Note: the PDK is modified. The flow below ran on IHP SG13G2 with a modified .lib file, in which the cells' delays, pin capacitances and power were randomly rescaled. The results are therefore not those of the original IHP SG13G2. The other PDK files (.lef, .gds, wire RC) are unchanged.

### config.mk
export PLATFORM = ihp-sg13g2
export DESIGN_NAME = led_rotator
export DESIGN_NICKNAME = d
export VERILOG_FILES = /design/src/rtl/led_rotator.sv
export SDC_FILE = /design/constraint.sdc
export NUM_CORES = 1
export LEC_CHECK = 0
export BUFFER_PORTS_ARGS = -buffer_cell sg13g2_buf_2
export CAP_MARGIN = 20
export CORE_MARGIN = 25
export CORE_UTILIZATION = 30
export CTS_CLUSTER_DIAMETER = 200
export DETAILED_ROUTE_END_ITERATION = 12
export LIB_FILES = /design/modified/sg13g2_stdcell_typ_1p20V_25C.lib
export SYNTH_ARGS = -nofsm -noshare
export SYNTH_HDL_FRONTEND = slang
export SYNTH_SLANG_ARGS = --single-unit
### constraint.sdc
create_clock -name clk -period 2.6 [get_ports clk]
set_input_delay 0.39 -clock clk [delete_from_list [all_inputs] [get_ports clk]]
set_output_delay 0.39 -clock clk [all_outputs]
set_load 0.05 [all_outputs]
### src/rtl/led_rotator.sv
// Accepts a 5-bit pattern over a valid/ready handshake, then rotates it one
// bit per prescaler tick for ROT_STEPS steps before pulsing done.
module led_rotator #(
    parameter int PRESC_BITS = 22,
    parameter int ROT_STEPS  = 5
) (
    input  logic       clk,
    input  logic       rst,
    input  logic [4:0] data,
    input  logic       data_valid,
    output logic       data_ready,
    input  logic       dir,
    output logic [4:0] leds,
    output logic       busy,
    output logic       done
);

    localparam logic [1:0] IDLE   = 2'd0;
    localparam logic [1:0] RUN    = 2'd1;
    localparam logic [1:0] FINISH = 2'd2;

    localparam logic [3:0] LAST_STEP = 4'(ROT_STEPS);

    logic [1:0]            state_q, state_d;
    logic [4:0]            leds_q, leds_d;
    logic [PRESC_BITS-1:0] presc_q, presc_d;
    logic [3:0]            step_q, step_d;
    logic                  dir_q, dir_d;
    logic                  tick;

    assign tick = (presc_q == {PRESC_BITS{1'b1}});

    always_comb begin
        state_d = state_q;
        leds_d  = leds_q;
        presc_d = '0;
        step_d  = step_q;
        dir_d   = dir_q;
        case (state_q)
            IDLE: begin
                if (data_valid) begin
                    leds_d  = data;
                    dir_d   = dir;
                    step_d  = 4'd0;
                    state_d = RUN;
                end
            end
            RUN: begin
                // The step-count test precedes the tick so no rotation can
                // sneak in once the last step has been taken.
                if (step_q == LAST_STEP) begin
                    state_d = FINISH;
                end else begin
                    presc_d = presc_q + 1'b1;
                    if (tick) begin
                        leds_d = dir_q ? {leds_q[0], leds_q[4:1]}
                                       : {leds_q[3:0], leds_q[4]};
                        step_d = step_q + 4'd1;
                    end
                end
            end
            FINISH: begin
                state_d = IDLE;
            end
            default: begin
                state_d = IDLE;
            end
        endcase
    end

    always_ff @(posedge clk) begin
        if (rst) begin
            state_q <= IDLE;
            leds_q  <= 5'b00000;
            presc_q <= '0;
            step_q  <= 4'd0;
            dir_q   <= 1'b0;
        end else begin
            state_q <= state_d;
            leds_q  <= leds_d;
            presc_q <= presc_d;
            step_q  <= step_d;
            dir_q   <= dir_d;
        end
    end

    assign data_ready = (state_q == IDLE);
    assign busy       = (state_q == RUN);
    assign done       = (state_q == FINISH);
    assign leds       = leds_q;

endmodule
### ihp-sg13g2_excerpts/config.mk
# From ihp-sg13g2/config.mk (excerpt)
# A value set with ?= is a default, which the design's own settings replace.
export DONT_USE_CELLS += \
sg13g2_lgcp_1 \
sg13g2_sighold \
sg13g2_slgcp_1 \
sg13g2_dfrbp_2
export CORE_MARGIN ?= 17.5
export PLACE_DENSITY ?= 0.65
export MIN_ROUTING_LAYER    ?= Metal2
export MAX_ROUTING_LAYER    ?= Metal5
### ihp-sg13g2_excerpts/tech.lef
# From ihp-sg13g2/lef/sg13g2_tech.lef (excerpt)
LAYER Metal1
  TYPE ROUTING ;
  DIRECTION HORIZONTAL ;
  PITCH 0.42 ;
  WIDTH 0.16 ;
END Metal1
LAYER Metal2
  TYPE ROUTING ;
  DIRECTION VERTICAL ;
  PITCH 0.48 ;
  WIDTH 0.20 ;
END Metal2
LAYER Metal3
  TYPE ROUTING ;
  DIRECTION HORIZONTAL ;
  PITCH 0.42 ;
  WIDTH 0.20 ;
END Metal3
LAYER Metal4
  TYPE ROUTING ;
  DIRECTION VERTICAL ;
  PITCH 0.48 ;
  WIDTH 0.20 ;
END Metal4
LAYER Metal5
  TYPE ROUTING ;
  DIRECTION HORIZONTAL ;
  PITCH 0.42 ;
  WIDTH 0.20 ;
END Metal5
# From ihp-sg13g2/lef/sg13g2_stdcell.lef (excerpt)
SITE CoreSite
  CLASS CORE ;
  SIZE 0.48 BY 3.78 ;
END CoreSite
### ihp-sg13g2_excerpts/setRC.tcl
# From ihp-sg13g2/setRC.tcl (excerpt)
# kohm/um and pF/um, for estimates until the routed wires are extracted.
set_layer_rc -layer Metal2 -resistance 2.53519E-03 -capacitance 1.69121E-04
set_layer_rc -layer Metal3 -resistance 1.54329E-03 -capacitance 1.82832E-04
set_layer_rc -layer Metal4 -resistance 6.31424E-04 -capacitance 1.66454E-04
set_layer_rc -layer Metal5 -resistance 6.84051E-04 -capacitance 8.57431E-05
set_wire_rc -signal -resistance 2.07259E-03 -capacitance 1.73072E-04
set_wire_rc -clock -resistance 2.48603E-03 -capacitance 1.44812E-04
### ihp-sg13g2_excerpts/modified/cells.lib
/* Modified .lib (not the original IHP SG13G2 values) */
/* Excerpt of the modified library that the flow read. Cells: for some kinds of gate, the type with
   the most total area after synthesis of run 1. It also covers part of the worst setup path after
   layout of run 1. Delay tables are given for some arcs of that path, cut to the rows and columns
   near its slews and loads. Further tables are examples, with their first few index points only.
   Other cells, attributes and tables are omitted. */
/* /design/modified/sg13g2_stdcell_typ_1p20V_25C.lib (modified) */
library (sg13g2_stdcell_typ_1p20V_25C) {
  delay_model : table_lookup;
  capacitive_load_unit (1,pf);
  leakage_power_unit : "1pW";
  time_unit : "1ns";
  voltage_unit : "1V";
  nom_voltage : 1.2;
  power_lut_template (POWER_7x7ds1) {
    variable_1 : input_transition_time;
    variable_2 : total_output_net_capacitance;
  }
  lu_table_template (TIMING_DELAY_7x7ds1) {
    variable_1 : input_net_transition;
    variable_2 : total_output_net_capacitance;
  }
  power_lut_template (passive_POWER_7x1ds1) {
    variable_1 : input_transition_time;
  }
  cell (sg13g2_a21oi_1) {
    area : 9.072;
    cell_leakage_power : 106.464;
    pin (Y) {
      direction : "output";
      function : "!((A1*A2)+B1)";
      timing () {
        related_pin : "A1";
        timing_sense : negative_unate;
        timing_type : combinational;
        cell_rise (TIMING_DELAY_7x7ds1) {
          index_1 ("0.0186, 0.0966");
          index_2 ("0.001, 0.0234");
          values ( \
            "0.0572304, 0.218018", \
            "0.0886303, 0.257618" \
          );
        }
      }
    }
    pin (A1) {
      direction : "input";
      capacitance : 0.0036167;
    }
    pin (A2) {
      direction : "input";
      capacitance : 0.00365939;
    }
    pin (B1) {
      direction : "input";
      capacitance : 0.00345395;
    }
  }
  cell (sg13g2_and4_1) {
    area : 14.5152;
    cell_leakage_power : 162.543;
    pin (X) {
      direction : "output";
      function : "(A*B*C*D)";
      timing () {
        related_pin : "A";
        timing_sense : positive_unate;
        timing_type : combinational;
        cell_rise (TIMING_DELAY_7x7ds1) {
          index_1 ("0.0186, 0.0966, 0.174");
          index_2 ("0.001, 0.0234");
          values ( \
            "0.116059, 0.200583", \
            "0.146737, 0.231961", \
            "0.171793, 0.257953" \
          );
        }
      }
    }
    pin (A) {
      direction : "input";
      capacitance : 0.00246456;
    }
    pin (B) {
      direction : "input";
      capacitance : 0.00259562;
    }
    pin (C) {
      direction : "input";
      capacitance : 0.00259084;
    }
    pin (D) {
      direction : "input";
      capacitance : 0.00259912;
    }
  }
  cell (sg13g2_buf_1) {
    area : 7.2576;
    cell_leakage_power : 134.587;
    pin (X) {
      direction : "output";
      function : "A";
    }
    pin (A) {
      direction : "input";
      capacitance : 0.00212759;
    }
  }
  cell (sg13g2_buf_2) {
    area : 9.072;
    pin (X) {
      direction : "output";
      function : "A";
      timing () {
        related_pin : "A";
        timing_sense : positive_unate;
        timing_type : combinational;
        cell_rise (TIMING_DELAY_7x7ds1) {
          index_1 ("0.174, 0.3294, 0.6408");
          index_2 ("0.0468, 0.078, 0.1296");
          values ( \
            "0.373241, 0.459057, 0.600158", \
            "0.450245, 0.534664, 0.674944", \
            "0.563988, 0.647521, 0.786397" \
          );
        }
      }
    }
    pin (A) {
      direction : "input";
      capacitance : 0.0024621;
    }
  }
  cell (sg13g2_dfrbpq_1) {
    area : 48.9888;
    cell_leakage_power : 357.361;
    pin (Q) {
      direction : "output";
      function : "IQ";
      timing () {
        related_pin : "CLK";
        timing_sense : non_unate;
        timing_type : rising_edge;
        cell_rise (TIMING_DELAY_7x7ds1) {
          index_1 ("0.0186, 0.0966");
          index_2 ("0.001, 0.0234");
          values ( \
            "0.162564, 0.230418", \
            "0.201638, 0.27009" \
          );
        }
      }
    }
    pin (CLK) {
      direction : "input";
      capacitance : 0.00268659;
      internal_power () {
        rise_power (passive_POWER_7x1ds1) {
          index_1 ("0.0186, 0.0966");
          values ( \
            "0.010384, 0.0100209" \
          );
        }
      }
    }
    pin (D) {
      direction : "input";
      capacitance : 0.00137703;
    }
    pin (RESET_B) {
      direction : "input";
      capacitance : 0.00493406;
    }
    ff (IQ,IQN) {
      clear : "RESET_B'";
      clocked_on : "CLK";
      next_state : "D";
    }
  }
  cell (sg13g2_inv_1) {
    area : 5.4432;
    cell_leakage_power : 46.6224;
    pin (Y) {
      direction : "output";
      function : "!(A)";
      timing () {
        related_pin : "A";
        timing_sense : negative_unate;
        timing_type : combinational;
        cell_rise (TIMING_DELAY_7x7ds1) {
          index_1 ("0.174, 0.3294");
          index_2 ("0.001, 0.0234");
          values ( \
            "0.0816078, 0.265699", \
            "0.101392, 0.351594" \
          );
        }
      }
    }
    pin (A) {
      direction : "input";
      capacitance : 0.00278143;
    }
  }
  cell (sg13g2_mux2_1) {
    area : 18.144;
    cell_leakage_power : 201.998;
    pin (X) {
      direction : "output";
      function : "(!S*A0)+(S*A1)";
      timing () {
        related_pin : "A0";
        timing_sense : positive_unate;
        timing_type : combinational;
        cell_rise (TIMING_DELAY_7x7ds1) {
          index_1 ("0.0186, 0.0966");
          index_2 ("0.001, 0.0234, 0.039");
          values ( \
            "0.108867, 0.206182, 0.267351", \
            "0.157805, 0.255578, 0.31688" \
          );
        }
      }
    }
    pin (A0) {
      direction : "input";
      capacitance : 0.00333666;
    }
    pin (A1) {
      direction : "input";
      capacitance : 0.00346153;
    }
    pin (S) {
      direction : "input";
      capacitance : 0.00606037;
    }
  }
  cell (sg13g2_nand2b_1) {
    area : 9.072;
    pin (Y) {
      direction : "output";
      function : "!(!A_N*B)";
      timing () {
        related_pin : "B";
        timing_sense : negative_unate;
        timing_type : combinational;
        cell_fall (TIMING_DELAY_7x7ds1) {
          index_1 ("0.0186, 0.0966");
          index_2 ("0.001, 0.0234, 0.039");
          values ( \
            "0.0408838, 0.143106, 0.212179", \
            "0.0660626, 0.181403, 0.251475" \
          );
        }
      }
    }
    pin (A_N) {
      direction : "input";
      capacitance : 0.00257851;
    }
    pin (B) {
      direction : "input";
      capacitance : 0.00347918;
    }
  }
  cell (sg13g2_nand3_1) {
    area : 9.072;
    cell_leakage_power : 67.1323;
    pin (Y) {
      direction : "output";
      function : "!(A*B*C)";
    }
    pin (A) {
      direction : "input";
      capacitance : 0.00331174;
    }
    pin (B) {
      direction : "input";
      capacitance : 0.00346091;
    }
    pin (C) {
      direction : "input";
      capacitance : 0.00342605;
    }
  }
  cell (sg13g2_nor2_1) {
    area : 7.2576;
    cell_leakage_power : 65.5096;
    pin (Y) {
      direction : "output";
      function : "!(A+B)";
      timing () {
        related_pin : "A";
        timing_sense : negative_unate;
        timing_type : combinational;
        cell_rise (TIMING_DELAY_7x7ds1) {
          index_1 ("0.0186, 0.0966, 0.174");
          index_2 ("0.001, 0.0234");
          values ( \
            "0.0503375, 0.2075", \
            "0.0787327, 0.244848", \
            "0.0941616, 0.277435" \
          );
        }
      }
      internal_power () {
        related_pin : "B";
        rise_power (POWER_7x7ds1) {
          index_1 ("0.0186, 0.0966, 0.174");
          index_2 ("0.001, 0.0234");
          values ( \
            "0.00150292, 0.00178403", \
            "0.00144679, 0.0016136", \
            "0.00155047, 0.00159872" \
          );
        }
      }
    }
    pin (A) {
      direction : "input";
      capacitance : 0.00294946;
    }
    pin (B) {
      direction : "input";
      capacitance : 0.00283149;
    }
  }
  cell (sg13g2_o21ai_1) {
    area : 9.072;
    cell_leakage_power : 84.8488;
    pin (Y) {
      direction : "output";
      function : "!((A1+A2)*B1)";
      timing () {
        related_pin : "A1";
        timing_sense : negative_unate;
        timing_type : combinational;
        cell_rise (TIMING_DELAY_7x7ds1) {
          index_1 ("0.0186, 0.0966, 0.174");
          index_2 ("0.001, 0.0234, 0.039");
          values ( \
            "0.0721888, 0.241517, 0.357463", \
            "0.102976, 0.276515, 0.392766", \
            "0.122995, 0.306466, 0.423143" \
          );
        }
      }
    }
    pin (A1) {
      direction : "input";
      capacitance : 0.003911;
    }
    pin (A2) {
      direction : "input";
      capacitance : 0.0038751;
    }
    pin (B1) {
      direction : "input";
      capacitance : 0.00372317;
    }
  }
  cell (sg13g2_or4_1) {
    area : 14.5152;
    cell_leakage_power : 141.484;
    pin (X) {
      direction : "output";
      function : "(A+B+C+D)";
      timing () {
        related_pin : "A";
        timing_sense : positive_unate;
        timing_type : combinational;
        cell_rise (TIMING_DELAY_7x7ds1) {
          index_1 ("0.0186, 0.0966");
          index_2 ("0.001, 0.0234");
          values ( \
            "0.117537, 0.238712", \
            "0.192496, 0.313405" \
          );
        }
      }
    }
    pin (A) {
      direction : "input";
      capacitance : 0.00269136;
    }
    pin (B) {
      direction : "input";
      capacitance : 0.00259704;
    }
    pin (C) {
      direction : "input";
      capacitance : 0.00256297;
    }
    pin (D) {
      direction : "input";
      capacitance : 0.00247758;
    }
  }
  cell (sg13g2_tiehi) {
    area : 7.2576;
    cell_leakage_power : 56.9048;
    pin (L_HI) {
      direction : "output";
      function : "1";
    }
  }
  cell (sg13g2_xor2_1) {
    area : 14.5152;
    cell_leakage_power : 218.084;
    pin (X) {
      direction : "output";
      function : "(A^B)";
      timing () {
        related_pin : "A";
        timing_sense : non_unate;
        timing_type : combinational;
        cell_rise (TIMING_DELAY_7x7ds1) {
          index_1 ("0.0186, 0.0966, 0.174");
          index_2 ("0.001, 0.0234, 0.039");
          values ( \
            "0.107469, 0.348921, 0.51429", \
            "0.159831, 0.409494, 0.575401", \
            "0.191876, 0.460483, 0.62778" \
          );
        }
      }
      internal_power () {
        related_pin : "B";
        rise_power (POWER_7x7ds1) {
          index_1 ("0.0186, 0.0966");
          index_2 ("0.001, 0.0234, 0.039");
          values ( \
            "0.00385921, 0.00363181, 0.00351425", \
            "0.00348074, 0.00345059, 0.00337463" \
          );
        }
      }
    }
    pin (A) {
      direction : "input";
      capacitance : 0.00597508;
    }
    pin (B) {
      direction : "input";
      capacitance : 0.00534103;
    }
  }
}
Results with the modified .lib:
* Yosys cells after proc, flatten, opt, wreduce, memory -nomap -nowiden *
Cells that the tools add are included.

operators by class
  reduce and logical (&&, ||, !) cells = 6
  equality and inequality tests = 8
  shift operators = 0
  order comparisons = 0
  bitwise logic cells = 1
  multiplexer cells = 12
  div/mod/pow operators = 0
  multiply operators = 0
  add/sub/neg operators = 2

operator list
  operator               number
  $add 22x1->22 const B  1
  $eq 22x22->1 const B   1
  $mux 5                 4
  $mux 4                 3
  $pmux 5 s2             1
  $pmux 4 s2             1
  $add 4x1->4 const B    1
  $eq 4x3->1 const B     1
  $mux 2                 2
  $ne 2x1->1 const B     2
  $ne 2x2->1 const B     2
  $pmux 2 s2             1
  $reduce_and 2->1       2
  $reduce_and 4->1       1
  $reduce_or 3->1        1
  $eq 2x1->1 const B     1
  $eq 2x2->1 const B     1
  $logic_not 2->1        1
  $reduce_bool 2->1      1
  $not 1->1              1

storage, ports and cells
  word-level logic and storage cells = 34
  output and inout bits = 8
  bits in latches = 0
  RAM bits = 0
  memories = 0
  bits in registers = 34
  bits in read-only memories = 0
  bits of input ports = 9

* Longest topological paths before layout *
Gate-level depths: netlist of run 1.

  word-level depth = 4
  mapped depth = 7
  depth with buffers taken out = 6

* Least setup slack after synthesis of run 1 *
No wires, ideal clock.

  path kind = flip-flop to flip-flop
  start = reg presc_q[9]
  end = reg step_q[0]
  cell stages (with the launch flop) = 7
  setup time = 0.143 ns
  slack = 0.676 ns
  buffers on the path = 1
  arrival = 1.780 ns
  data required time = 2.457 ns
  period minus slack after synthesis = 1.924 ns
  cells stage by stage = dfrbpq_1 buf_8 nand4_1 nor4_2 nand4_1 or4_1 a21oi_1

between the ends
  word-level cells in the longest chain between the ends = 3

ends and longest elaborated chain
  element                            RTL line  source
  from (decl)                        26        logic [PRESC_BITS-1:0] presc_q, presc_d;
  from (signal assigned)             81        presc_q <= presc_d;
  $eq 22x22->1                       31        assign tick = (presc_q == {PRESC_BITS{1'b1}});
  $ne 2x1->1 (no source line)        -
  $reduce_and 4->1 (no source line)  -
  to (signal assigned)               82        step_q <= step_d;
  to (decl)                          27        logic [3:0] step_q, step_d;

Every way passes these cells.
A chain may end at the register's enable or synchronous reset.

* Final worst setup path of run 1 *
  start = reg state_q[0]
  end = out busy

between the ends
  word-level cells in the longest chain between the ends = 1

ends and longest elaborated chain
  element                 RTL line  source
  from (decl)             24        logic [1:0] state_q, state_d;
  from (signal assigned)  79        state_q <= state_d;
  $eq 2x1->1              88        assign busy = (state_q == RUN);
  to (decl)               14        output logic busy,

Every way passes these cells.

* The excerpt's cells in the synthesized netlist of run 1 *
instances and area
  cell type         number  area (um^2)
  dfrbpq_1          34      1665.6
  xor2_1            16      232.2
  nor2_1            24      174.2
  nand3_1           15      136.1
  a21oi_1           14      127.0
  o21ai_1           11      99.8
  and4_1            5       72.6
  buf_1             8       58.1
  or4_1             2       29.0
  inv_1             5       27.2
  mux2_1            1       18.1
  nand2b_1          1       9.1
  tiehi             1       7.3
  other types (13)  55      555.2
  total             192     3211.5

* Cell delays on the worst setup path of the routed design of run 1 *
Loads are pin plus wire capacitance. Wire resistance can move a delay away from a plain table lookup.

launch
  path kind = flip-flop to output port
  launch clock arrival = 0.4786 ns

arc by arc
  cell type  pins      transitions   wire delay to the input (ns)  input slew (ns)  load capacitance (pF)  arc delay (ns)  output arrival (ns)
  dfrbpq_1   CLK to Q  rise to rise  0.0000                        0.0799           0.0166                 0.2407          0.7193
  nand2b_1   B to Y    rise to fall  0.0002                        0.0785           0.0360                 0.2282          0.9477
  inv_1      A to Y    fall to rise  0.0007                        0.2303           0.0230                 0.2924          1.2409
  buf_2      A to X    rise to rise  0.0002                        0.2340           0.0573                 0.4306          1.6717

at the end point
  arrival = 1.6732 ns
  data required time = 2.2100 ns
  slack = 0.5368 ns

Results with the modified .lib:
==> out/metrics.csv, run 1 <==
stage,metric,value,unit
cts,cts_htree_levels,3,
critical_path,endpoint_kind,primary output,
sta,fin_skew,0.0107,ns
floorplan,placementRows,26,
cts,cts.clk_slew.worst_paths,0.08,ns
status,status,"complete, no violations",
floorplan,die_h,153,um
floorplan,fp.dieArea,23600,um^2
sta,hold_violations,0,
layout,multiInputGateArea,1430,um^2
synth,syn_area_per_cell,16.7,um^2
layout,postLayoutCoreUtil,0.371,
global_routing,grt_usage,0.0315,
critical_path,required,2.21,ns
power_and_ir_drop,peakVddDrop,0.960,mV
synth,syn_inst,192,
routing,ant_nets,0,
synth,synth-seq-cells,34,
critical_path,crit_chain,nand2b_1 > inv_1 > buf_2,
min_path,hp-class,in2reg,
global_routing,antenna_found_initial,0,
sta,rsz0062_at_grt,false,
critical_path,cp-start-kind,flop,
synth,ys_seq_area_frac,0.519,
placement,dp_hpwl,3910,um
layout,fillers,652,
cts,cts_made_buffers,9,
global_routing,grt_max_degree,9,
layout,drive_gt1_frac,0.102,
routing,vias_per_cell,5.34,
critical_path,path_max_fanout,8,
critical_path,rr_worst_depth,6,
layout,antenna_cells,0,
sta,fin_tns_setup,0,ns
power_and_ir_drop,power.density,256,nW/um^2
floorplan,num_io_pins,17,
sta,drv_slew,0,
global_routing,grt_pass1_wl,8210,um
routing,drt-total-wl,5070,um
layout,regArea,1670,um^2
floorplan,tap-cell-count,0,
sta,tightest_slew,0.622,ns
layout,area_growth,16.6,%
synth,yosys_warnings,1,
global_routing,grt_pass1_vias,1426,
synth,ys_types,26,
sta,min_period_over_period,0.794,
placement,port_buffers,16,
sta,fin_crit,2.06,ns
layout,layout_common_cells,"34 x dfrbpq_1, 34 x tiehi, 24 x nor2_1",
critical_path,worstPathArrival,1.67,ns
sta,final-setup-viol-count,0,
placement,detailedPlace.worstSlack,0.602,ns
global_routing,overflow,0,
cts,cts_tree,built,
cts,clock-sinks,34,
critical_path,slowest_delay,0.43,ns
routing,drtPass1Iterations,4,
power_and_ir_drop,leakage,0.394,uW
cts,cts_setup_buffers,0,
cts,clock_latency,0.49,ns
min_path,whs_path_depth,3,
sta,timing.hold.ws,0.162,ns
sta,setup_slack,0.537,ns
critical_path,slowest_stage,buf_2,
floorplan,start_util,0.318,
floorplan,core,10100,um^2
cts,cts_buffer_depth,2,
cts,ctsHoldBuffers,0,
floorplan,die_width,153,um
placement,gp_congestion,0.476,
sta,max_freq,485,MHz
sta,drv_fanout,0,
synth,syn-cell-area,3210,um^2
cts,post_cts_resized,0,
routing,vias,1368,
routing,drcViolationCount,0,
sta,relSlewSlack,0.752,
routing,wire_per_inst,19.8,um
layout,nets,261,
critical_path,critical_path_class,reg2out,
run,maxCapViolCount,0,
cts,cts_root_buf,buf_4,
routing,first_iter_violations,69,
==> synth_stat cells (all sizes together) <==
library cell / number / area (um^2)
and2: 5 / 45.4
xor2: 16 / 232
nand3b: 1 / 12.7
dfrbpq: 34 / 1670
mux2: 1 / 18.1
or2: 1 / 9.07
tiehi: 1 / 7.26
a21oi: 14 / 127
nand3: 15 / 136
xnor2: 5 / 72.6
a22oi: 1 / 10.8
buf: 9 / 81.6
nor2b: 6 / 54.4
nor2: 24 / 174
nand4: 12 / 131
nor4: 2 / 32.7
nor3: 3 / 27.2
and3: 1 / 12.7
nand2b: 1 / 9.07
or4: 2 / 29.0
inv: 5 / 27.2
nand2: 17 / 123
o21ai: 11 / 99.8
and4: 5 / 72.6
==> power by group <==
group          internal (uW)  total, uW  switching (uW)
sequential               666        672            6.08
combinational           13.7       63.5            49.8
clock                   99.4        221             121
==> per-stage QoR <==
step	total power, uW	area [um^2]	cells
after global routing	997	3740	256
after detailed placement	753	3580	241
final	957	3740	256
after floorplan	732	3450	225
after global placement	752	3580	241
after CTS	968	3740	256
==> final cells by class <==
cell class,count,share of cell area
clock inverter,6,0.00873
timing repair buffer,25,0.0562
clock buffer,9,0.0349
multi-input combinational,143,0.382
tie,34,0.0659
inverter,5,0.00727
sequential,34,0.445
==> cells by family after synthesis <==
kind of cell,Yosys count,share of synthesized area
buf+inv,14,0.0339
simple gates,95,0.271
xor+xnor,21,0.0949
compound gates,26,0.0740
other cells,1,0.00226
mux,1,0.00565
flops,34,0.519
==> registers in the layout, indices dropped and copies added, names as in the netlist <==
name / count
dir_q: 1
leds: 5
presc_q: 22
state_q: 2
step_q: 4
==> path summary, 6_finish.rpt <==
kind	startpoint	endpoint	slack, ns
hold reg to reg	presc_q[0]$_SDFF_PP0_	presc_q[0]$_SDFF_PP0_	0.37
setup reg to reg	presc_q[0]$_SDFF_PP0_	step_q[2]$_SDFFE_PP0P_	0.58
setup / recovery	state_q[0]$_SDFFE_PP0P_	busy	0.54
hold / removal	dir	dir_q$_SDFFE_PP0P_	0.16
==> worst max-delay path, delay by kind of cell (launching register included) <==
kind,cells,cell delay (ns)
buf+inv,2,0.72
flops,1,0.24
simple gates,1,0.23
==> per-layer routing <==
metal | routed length, um | track usage | part of all wire
Metal5 | 0 | 0 | 0
Metal4 | 126 | 0 | 0.025
Metal3 | 2090 | 0.0507 | 0.41
Metal2 | 2860 | 0.0782 | 0.56
Power figures use the tool's default switching activity.
==> run 2: changes to the inputs <==
--- a/config.mk
+++ b/config.mk
@@ -5,6 +5,7 @@
 export SDC_FILE = /design/constraint.sdc
 export NUM_CORES = 1
 export LEC_CHECK = 0
+export ABC_AREA = 1
 export BUFFER_PORTS_ARGS = -buffer_cell sg13g2_buf_2
 export CAP_MARGIN = 20
 export CORE_MARGIN = 25
==> constraint.sdc (replaced) <==
create_clock -name clk -period 1.9 [get_ports clk]
set_input_delay 0.285 -clock clk [delete_from_list [all_inputs] [get_ports clk]]
set_output_delay 0.285 -clock clk [all_outputs]
set_load 0.05 [all_outputs]
Results with the modified .lib:
==> out/metrics.csv, run 2 <==
stage,metric,value,unit,change
status,status,"complete, but fails checks",,"was complete, no violations"
status,failed_checks,negative setup slack,,
synth,syn_inst,214,,was 192
floorplan,num_io_pins,17,,unchanged
power_and_ir_drop,total_power,1360,uW,was 957 uW
synth,synth_top_area_share,0.538,,was 0.519
sta,hold_violations,0,,unchanged
global_routing,grt_usage,0.0331,,was 0.0315
placement,detailedPlace.worstSlack,-0.103,ns,was 0.602 ns
floorplan,start_util,0.313,,was 0.318
cts,clock-sinks,34,,unchanged
min_path,whs_path_depth,3,,unchanged
critical_path,rr_worst_depth,12,,was 6
min_path,hp-class,in2reg,,unchanged
floorplan,die_h,152,um,was 153 um
layout,area_growth,30.9,%,was 16.6%
sta,rsz0062_at_grt,true,,was false
synth,synth-seq-cells,34,,unchanged
synth,synth_common_cells,"36 x inv_1, 35 x nand2_1, 34 x dfrbpq_1, 27 x nor2_1, 16 x nor3_1",,"was 34 x dfrbpq_1, 24 x nor2_1, 17 x nand2_1, 16 x xor2_1, 15 x nand3_1"
cts,clock_latency,0.50,ns,was 0.49 ns
cts,cts.clk_slew.worst_paths,0.09,ns,was 0.08 ns
cts,cts_htree_levels,3,,unchanged
power_and_ir_drop,p_clk_frac,0.229,,was 0.231
critical_path,path_max_fanout,4,,was 8
floorplan,core,9910,um^2,was 10100 um^2
synth,synthTopCellsByArea,"dfrbpq_1 54%, nand2_1 8.2%, inv_1 6.3%",,"was dfrbpq_1 52%, xor2_1 7.2%, nor2_1 5.4%"
sta,drv_fanout,0,,unchanged
critical_path,slowest_delay,0.22,ns,was 0.43 ns
power_and_ir_drop,p_switching,269,uW,was 177 uW
global_routing,antenna_found_initial,0,,unchanged
global_routing,overflow,0,,unchanged
critical_path,required,2.27,ns,was 2.21 ns
critical_path,crit_chain,nand3_1 > nor3_2 > nand4_1 > nor3_2 > nand4_1 > nor3_2 > buf_1 > buf_8 > nand2_2 > inv_2 > a21oi_2 > nor3_2,,was nand2b_1 > inv_1 > buf_2
power_and_ir_drop,p_sw_frac,0.197,,was 0.185
layout,layout_common_cells,"37 x inv_1, 34 x dfrbpq_1, 34 x tiehi",,"was 34 x dfrbpq_1, 34 x tiehi, 24 x nor2_1"
sta,min_period_over_period,1.08,,
sta,relSlewSlack,0.866,,was 0.752
layout,fillers,643,,was 652
cts,cts_tree,built,,unchanged
layout,largest_reg_flops,22,,unchanged
min_path,hp-start,dir,,unchanged
layout,stdcell_area,4060,um^2,was 3740 um^2
critical_path,r2r_end,presc_q[19]$_SDFF_PP0_,,was step_q[2]$_SDFFE_PP0P_
placement,dpl_cell_area,3650,um^2,was 3580 um^2
layout,final_common_cell,inv_1,,
floorplan,placementRows,26,,unchanged
run,maxCapViolCount,0,,unchanged
sta,fin_skew,0.0113,ns,was 0.0107 ns
critical_path,cp_common_cell,nor3_2,,
placement,gp_congestion,0.479,,was 0.476
critical_path,worstPathArrival,2.42,ns,was 1.67 ns
synth,syn-cell-area,3100,um^2,was 3210 um^2
routing,first_iter_violations,90,,was 69
sta,fin_crit,2.05,ns,
routing,vias,1541,,was 1368
critical_path,cp_num_buf_inv,3,,was 2
routing,drt-total-wl,5510,um,was 5070 um
placement,port_buffers,16,,unchanged
power_and_ir_drop,power_frac_seq,0.681,,was 0.703
routing,vias_per_cell,5.02,,was 5.34
sta,final-setup-viol-count,14,,was 0
floorplan,fp.dieArea,23000,um^2,was 23600 um^2
power_and_ir_drop,p_int,1090,uW,was 779 uW
critical_path,r2r_slack,-0.15,ns,was 0.58 ns
critical_path,r2r_start,presc_q[1]$_SDFF_PP0_,,was presc_q[0]$_SDFF_PP0_
synth,synth_flop_cell,dfrbpq_1,,unchanged
critical_path,critical_path_class,reg2reg,,was reg2out
critical_path,endpoint_kind,flop,,was primary output
critical_path,slowest_stage,dfrbpq_1,,was buf_2
routing,wire_per_inst,17.9,um,was 19.8 um
global_routing,grt_pass1_vias,1492,,was 1426
critical_path,crit_family,simple AND/OR/NAND/NOR gates,,was buffers and inverters
power_and_ir_drop,peakVddDrop,2.33,mV,was 0.960 mV
layout,postLayoutCoreUtil,0.410,,was 0.371
cts,cts_made_buffers,9,,unchanged
sta,timing.hold.ws,0.0813,ns,was 0.162 ns
cts,cts_root_buf,buf_4,,unchanged
routing,ant_nets,0,,unchanged
placement,dp_hpwl,4040,um,was 3910 um
synth,yosysMostFrequentCell,inv_1,,was dfrbpq_1
sta,max_freq,489,MHz,
routing,drcViolationCount,0,,unchanged
power_and_ir_drop,leakage,0.367,uW,was 0.394 uW
routing,drtPass1Iterations,4,,unchanged
layout,antenna_cells,0,,unchanged
synth,synth_area_leader_cell,dfrbpq_1,,unchanged
synth,yosys_warnings,1,,unchanged
synth,ys_seq_area_frac,0.538,,was 0.519
floorplan,tap-cell-count,0,,unchanged
layout,regMostFlops,presc_q,,unchanged
cts,cts_buffer_depth,2,,unchanged
layout,nets,312,,was 261
global_routing,grt_pass1_wl,8500,um,was 8210 um
synth,ys_types,19,,was 26
sta,tightest_slew,0.337,ns,was 0.622 ns
floorplan,die_width,152,um,was 153 um
min_path,holdPathEnd,dir_q$_SDFFE_PP0P_,,unchanged
sta,drv_slew,0,,unchanged
critical_path,cp-start-kind,flop,,unchanged
sta,setup_slack,-0.147,ns,was 0.537 ns
layout,drive_gt1_frac,0.186,,was 0.102
power_and_ir_drop,pwr-share-comb,0.090,,was 0.066
global_routing,grt_max_degree,9,,unchanged
synth,syn_area_per_cell,14.5,um^2,was 16.7 um^2
power_and_ir_drop,power.density,336,nW/um^2,was 256 nW/um^2
[run 2: logic make-up (layout without fill, tap and decap cells)]
| kind of cell | count (synthesis) | count (layout) | share of synthesized area |
|---|---|---|---|
| flip-flops | 34 | 34 | 0.538 |
| other | 1 | 34 | 0.00234 |
| AO/OA/AOI/OAI | 26 | 26 | 0.0790 |
| buffers and inverters | 41 | 101 | 0.0773 |
| AND/OR/NAND/NOR | 112 | 112 | 0.304 |
[run 2: through the flow]
step,cells,TNS (ns)
2_1_floorplan,247,-1.40
3_3_place_gp,279,0
3_5_place_dp,279,-0.604
4_1_cts,303,-0.770
5_1_grt,307,-3.99
6_report,307,-1.29
[run 2: how the worst max path moves through the flow]
stage | to | start | cells past startpoint | slack, ns
CTS | leds[2]$_SDFFE_PP0P_ | presc_q[1]$_SDFF_PP0_ | 11 | -0.12
detailed placement | leds[2]$_SDFFE_PP0P_ | presc_q[0]$_SDFF_PP0_ | 11 | -0.10
global route | leds[2]$_SDFFE_PP0P_ | presc_q[1]$_SDFF_PP0_ | 11 | -0.30
global placement | leds[4]$_SDFFE_PP0P_ | presc_q[0]$_SDFF_PP0_ | 11 | 0.009
finish | presc_q[19]$_SDFF_PP0_ | presc_q[1]$_SDFF_PP0_ | 12 | -0.15
floorplan | leds[0]$_SDFFE_PP0P_ | presc_q[0]$_SDFF_PP0_ | 11 | -0.16
[run 2: per-layer routing]
layer | track usage | share of wire | routed length (um) | up-vias
Metal5 | 0 | 0.0011 | 6 | -
Metal3 | 0.0507 | 0.42 | 2310 | 33
Metal2 | 0.0854 | 0.55 | 3050 | 647
Metal4 | 0 | 0.025 | 137 | 2
Metal1 | - | - | - | 859
[run 2: worst reg2reg max path, delay by kind of cell, from the launching register on]
family / cells / stage delay [ns]
and+or+nand+nor: 8 / 1.12
buffers and inverters: 3 / 0.50
DFF: 1 / 0.22
AOI/OAI and AO/OA: 1 / 0.09
[run 2: power by group through the flow]
stage	combinational [uW]	clock (uW)	sequential [uW]
global route	137	358	927
detailed placement	118	0	950
global placement	118	0	949
floorplan	66.0	0	963
finish	122	312	928
CTS	119	324	927
[run 2: area by class of cell]
type                    count  area [um^2]  share of cell area
clock buffers               9          131              0.0322
flip-flops and latches     34         1670               0.411
repair buffers             50          519               0.128
inverters                  36          212              0.0523
clock inverters             6         32.7             0.00805
tie cells                  34          247              0.0608
multi-input cells         138         1250               0.308
[run 2: repair_timing]
item,4_1_cts,5_1_grt
pin swaps,0,4
gates cloned,0,0
endpoints found under the setup margin,12,21
gates resized for setup,1,26
setup buffers,9,6
endpoints found under the hold margin,0,1
hold buffers,0,1
==> run 3: changes to the inputs <==
--- a/config.mk
+++ b/config.mk
@@ -6,12 +6,12 @@
 export NUM_CORES = 1
 export LEC_CHECK = 0
 export ABC_AREA = 1
-export BUFFER_PORTS_ARGS = -buffer_cell sg13g2_buf_2
 export CAP_MARGIN = 20
 export CORE_MARGIN = 25
 export CORE_UTILIZATION = 30
 export CTS_CLUSTER_DIAMETER = 200
 export DETAILED_ROUTE_END_ITERATION = 12
+export DONT_BUFFER_PORTS = 1
 export LIB_FILES = /design/modified/sg13g2_stdcell_typ_1p20V_25C.lib
 export SYNTH_ARGS = -nofsm -noshare
 export SYNTH_HDL_FRONTEND = slang
Results with the modified .lib:
==> out/metrics.csv, run 3 (synthesis results as in run 2) <==
stage,metric,value,unit,change
critical_path,crit_chain,nand3_1 > nor3_2 > nand4_1 > nor3_2 > nand4_1 > nor3_2 > nand4_1 > buf_2 > nand3_1 > nand2_1 > nor2b_1,,was nand3_1 > nor3_2 > nand4_1 > nor3_2 > nand4_1 > nor3_2 > buf_1 > buf_8 > nand2_2 > inv_2 > a21oi_2 > nor3_2
cts,cts_made_buffers,9,,unchanged
cts,cts_htree_levels,3,,unchanged
floorplan,die_h,152,um,unchanged
global_routing,grt_pass1_wl,8340,um,was 8500 um
routing,metal3_wirelength,2200,um,was 2310 um
critical_path,slowest_stage,buf_2,,was dfrbpq_1
critical_path,cp-start-kind,flop,,unchanged
routing,top_layer_used,Metal4,,was Metal5
sta,max_freq,498,MHz,was 489 MHz
critical_path,required,2.26,ns,was 2.27 ns
cts,cts_buffer_depth,2,,unchanged
global_routing,antenna_found_initial,0,,unchanged
global_routing,grt_usage,0.0323,,was 0.0331
status,status,"complete, but fails checks",,unchanged
critical_path,endpoint,leds[1]$_SDFFE_PP0P_,,was presc_q[19]$_SDFF_PP0_
routing,vias,1410,,was 1541
routing,ant_nets,0,,unchanged
sta,rsz0062_at_grt,true,,unchanged
critical_path,critical_path_class,reg2reg,,unchanged
sta,final-setup-viol-count,10,,was 14
cts,cts_tree,built,,unchanged
layout,regMostFlops,presc_q,,unchanged
layout,drive_gt1_frac,0.0979,,was 0.186
floorplan,placementRows,26,,unchanged
critical_path,endpoint_kind,flop,,unchanged
layout,antenna_cells,0,,unchanged
power_and_ir_drop,total_power,1350,uW,was 1360 uW
placement,dpl_cell_area,3510,um^2,was 3650 um^2
floorplan,core,9910,um^2,unchanged
critical_path,r2r_end,leds[1]$_SDFFE_PP0P_,,was presc_q[19]$_SDFF_PP0_
layout,final_common_cell,inv_1,,unchanged
layout,stdcell_area,3770,um^2,was 4060 um^2
layout,nets,291,,was 312
sta,min_period_over_period,1.06,,was 1.08
global_routing,overflow,0,,unchanged
layout,fillers,652,,was 643
sta,setup_slack,-0.108,ns,was -0.147 ns
sta,drv_fanout,0,,unchanged
power_and_ir_drop,peakVddDrop,6.26,mV,was 2.33 mV
min_path,hp-class,in2reg,,unchanged
cts,clock-sinks,34,,unchanged
sta,relSlewSlack,0.761,,was 0.866
global_routing,grt_max_degree,9,,unchanged
cts,clock_latency,0.49,ns,was 0.50 ns
critical_path,worstPathArrival,2.36,ns,was 2.42 ns
sta,timing.hold.ws,0.0508,ns,was 0.0813 ns
run,maxCapViolCount,0,,unchanged
routing,drtPass1Iterations,4,,unchanged
routing,wire_per_inst,17.5,um,was 17.9 um
routing,drt-total-wl,5020,um,was 5510 um
power_and_ir_drop,leakage,0.379,uW,was 0.367 uW
sta,fin_skew,0.00901,ns,was 0.0113 ns
floorplan,die_width,152,um,unchanged
sta,hold_violations,0,,unchanged
sta,fin_crit,2.01,ns,was 2.05 ns
routing,wl_metal2,2760,um,was 3050 um
layout,area_growth,21.7,%,was 30.9%
routing,first_iter_violations,98,,was 90
critical_path,slowest_delay,0.32,ns,was 0.22 ns
critical_path,path_max_fanout,6,,was 4
floorplan,fp.dieArea,23000,um^2,unchanged
routing,vias_per_cell,4.93,,was 5.02
placement,port_buffers,0,,was 16
critical_path,r2r_slack,-0.11,ns,was -0.15 ns
floorplan,tap-cell-count,0,,unchanged
status,failed_checks,negative setup slack,,unchanged
routing,drcViolationCount,0,,unchanged
cts,cts.clk_slew.worst_paths,0.09,ns,about the same
placement,dp_hpwl,3890,um,was 4040 um
layout,layout_common_cells,"40 x inv_1, 34 x dfrbpq_1, 34 x tiehi",,"was 37 x inv_1, 34 x dfrbpq_1, 34 x tiehi"
routing,dr_wl_metal4,54,um,was 137 um
critical_path,rr_worst_depth,11,,was 12
layout,largest_reg_flops,22,,unchanged
sta,drv_slew,0,,unchanged
power_and_ir_drop,power.density,357,nW/um^2,was 336 nW/um^2
critical_path,startpoint,presc_q[1]$_SDFF_PP0_,,unchanged
sta,tightest_slew,0.600,ns,was 0.337 ns
critical_path,r2r_start,presc_q[1]$_SDFF_PP0_,,unchanged
placement,gp_congestion,0.481,,was 0.479
cts,cts_root_buf,buf_4,,unchanged
global_routing,grt_pass1_vias,1416,,was 1492
floorplan,num_io_pins,17,,unchanged
floorplan,start_util,0.313,,unchanged
==> run 3: area by class of cell <==
class	instances	area, um^2	area share
clock inverters	6	32.7	0.00866
flip-flops and latches	34	1670	0.442
clock buffers	9	131	0.0346
repair buffers	29	276	0.0731
inverters	36	207	0.0549
multi-input cells	138	1210	0.321
tie cells	34	247	0.0654
==> run 3: metrics by stage <==
step	utilization	TNS, ns	cells	worst slack (ns)
after floorplan	-	-1.40	247	-0.158
after global placement	0.354	0	265	0.00444
after detailed placement	0.354	-0.581	265	-0.0814
after CTS	0.374	-0.947	282	-0.138
after global routing	0.381	-4.92	286	-0.448
final	0.381	-0.690	286	-0.108
==> run 3: worst max-delay path, delay by kind of cell (launching register included) <==
family        cells  cell delay [ns]
flops             1             0.21
simple gates     10             1.35
buf+inv           1             0.32
==> run 3: how the worst min path moves through the flow <==
stage                     cells after the start                   start  slack (ns)                endpoint
final                                         3                 data[4]        0.05    leds[4]$_SDFFE_PP0P_
after global routing                          3                 data[4]        0.01    leds[4]$_SDFFE_PP0P_
after CTS                                     3                 data[4]        0.03    leds[4]$_SDFFE_PP0P_
after detailed placement                      2  presc_q[19]$_SDFF_PP0_        0.31  presc_q[19]$_SDFF_PP0_
after global placement                        2  presc_q[19]$_SDFF_PP0_        0.32  presc_q[19]$_SDFF_PP0_
after floorplan                               1   presc_q[0]$_SDFF_PP0_        0.28   presc_q[0]$_SDFF_PP0_
==> run 3: power breakdown <==
group          internal [uW]  switching [uW]
sequential               920            24.2
clock                    136             169
combinational           28.9            66.7
total                   1080             260
==> run 3: routing by layer <==
layer,track usage,up-vias
Metal2,0.0818,579
Metal3,0.0507,13
Metal4,0,0
Metal1,-,818
Metal5,0,-
==> run 3: what timing repair did <==
item | CTS | global route
hold endpoints to repair | 11 | 0
pin swaps | 0 | 1
endpoints found under the setup margin | 10 | 24
hold buffers | 2 | 0
gates resized for setup | 0 | 10
setup buffers | 0 | 4
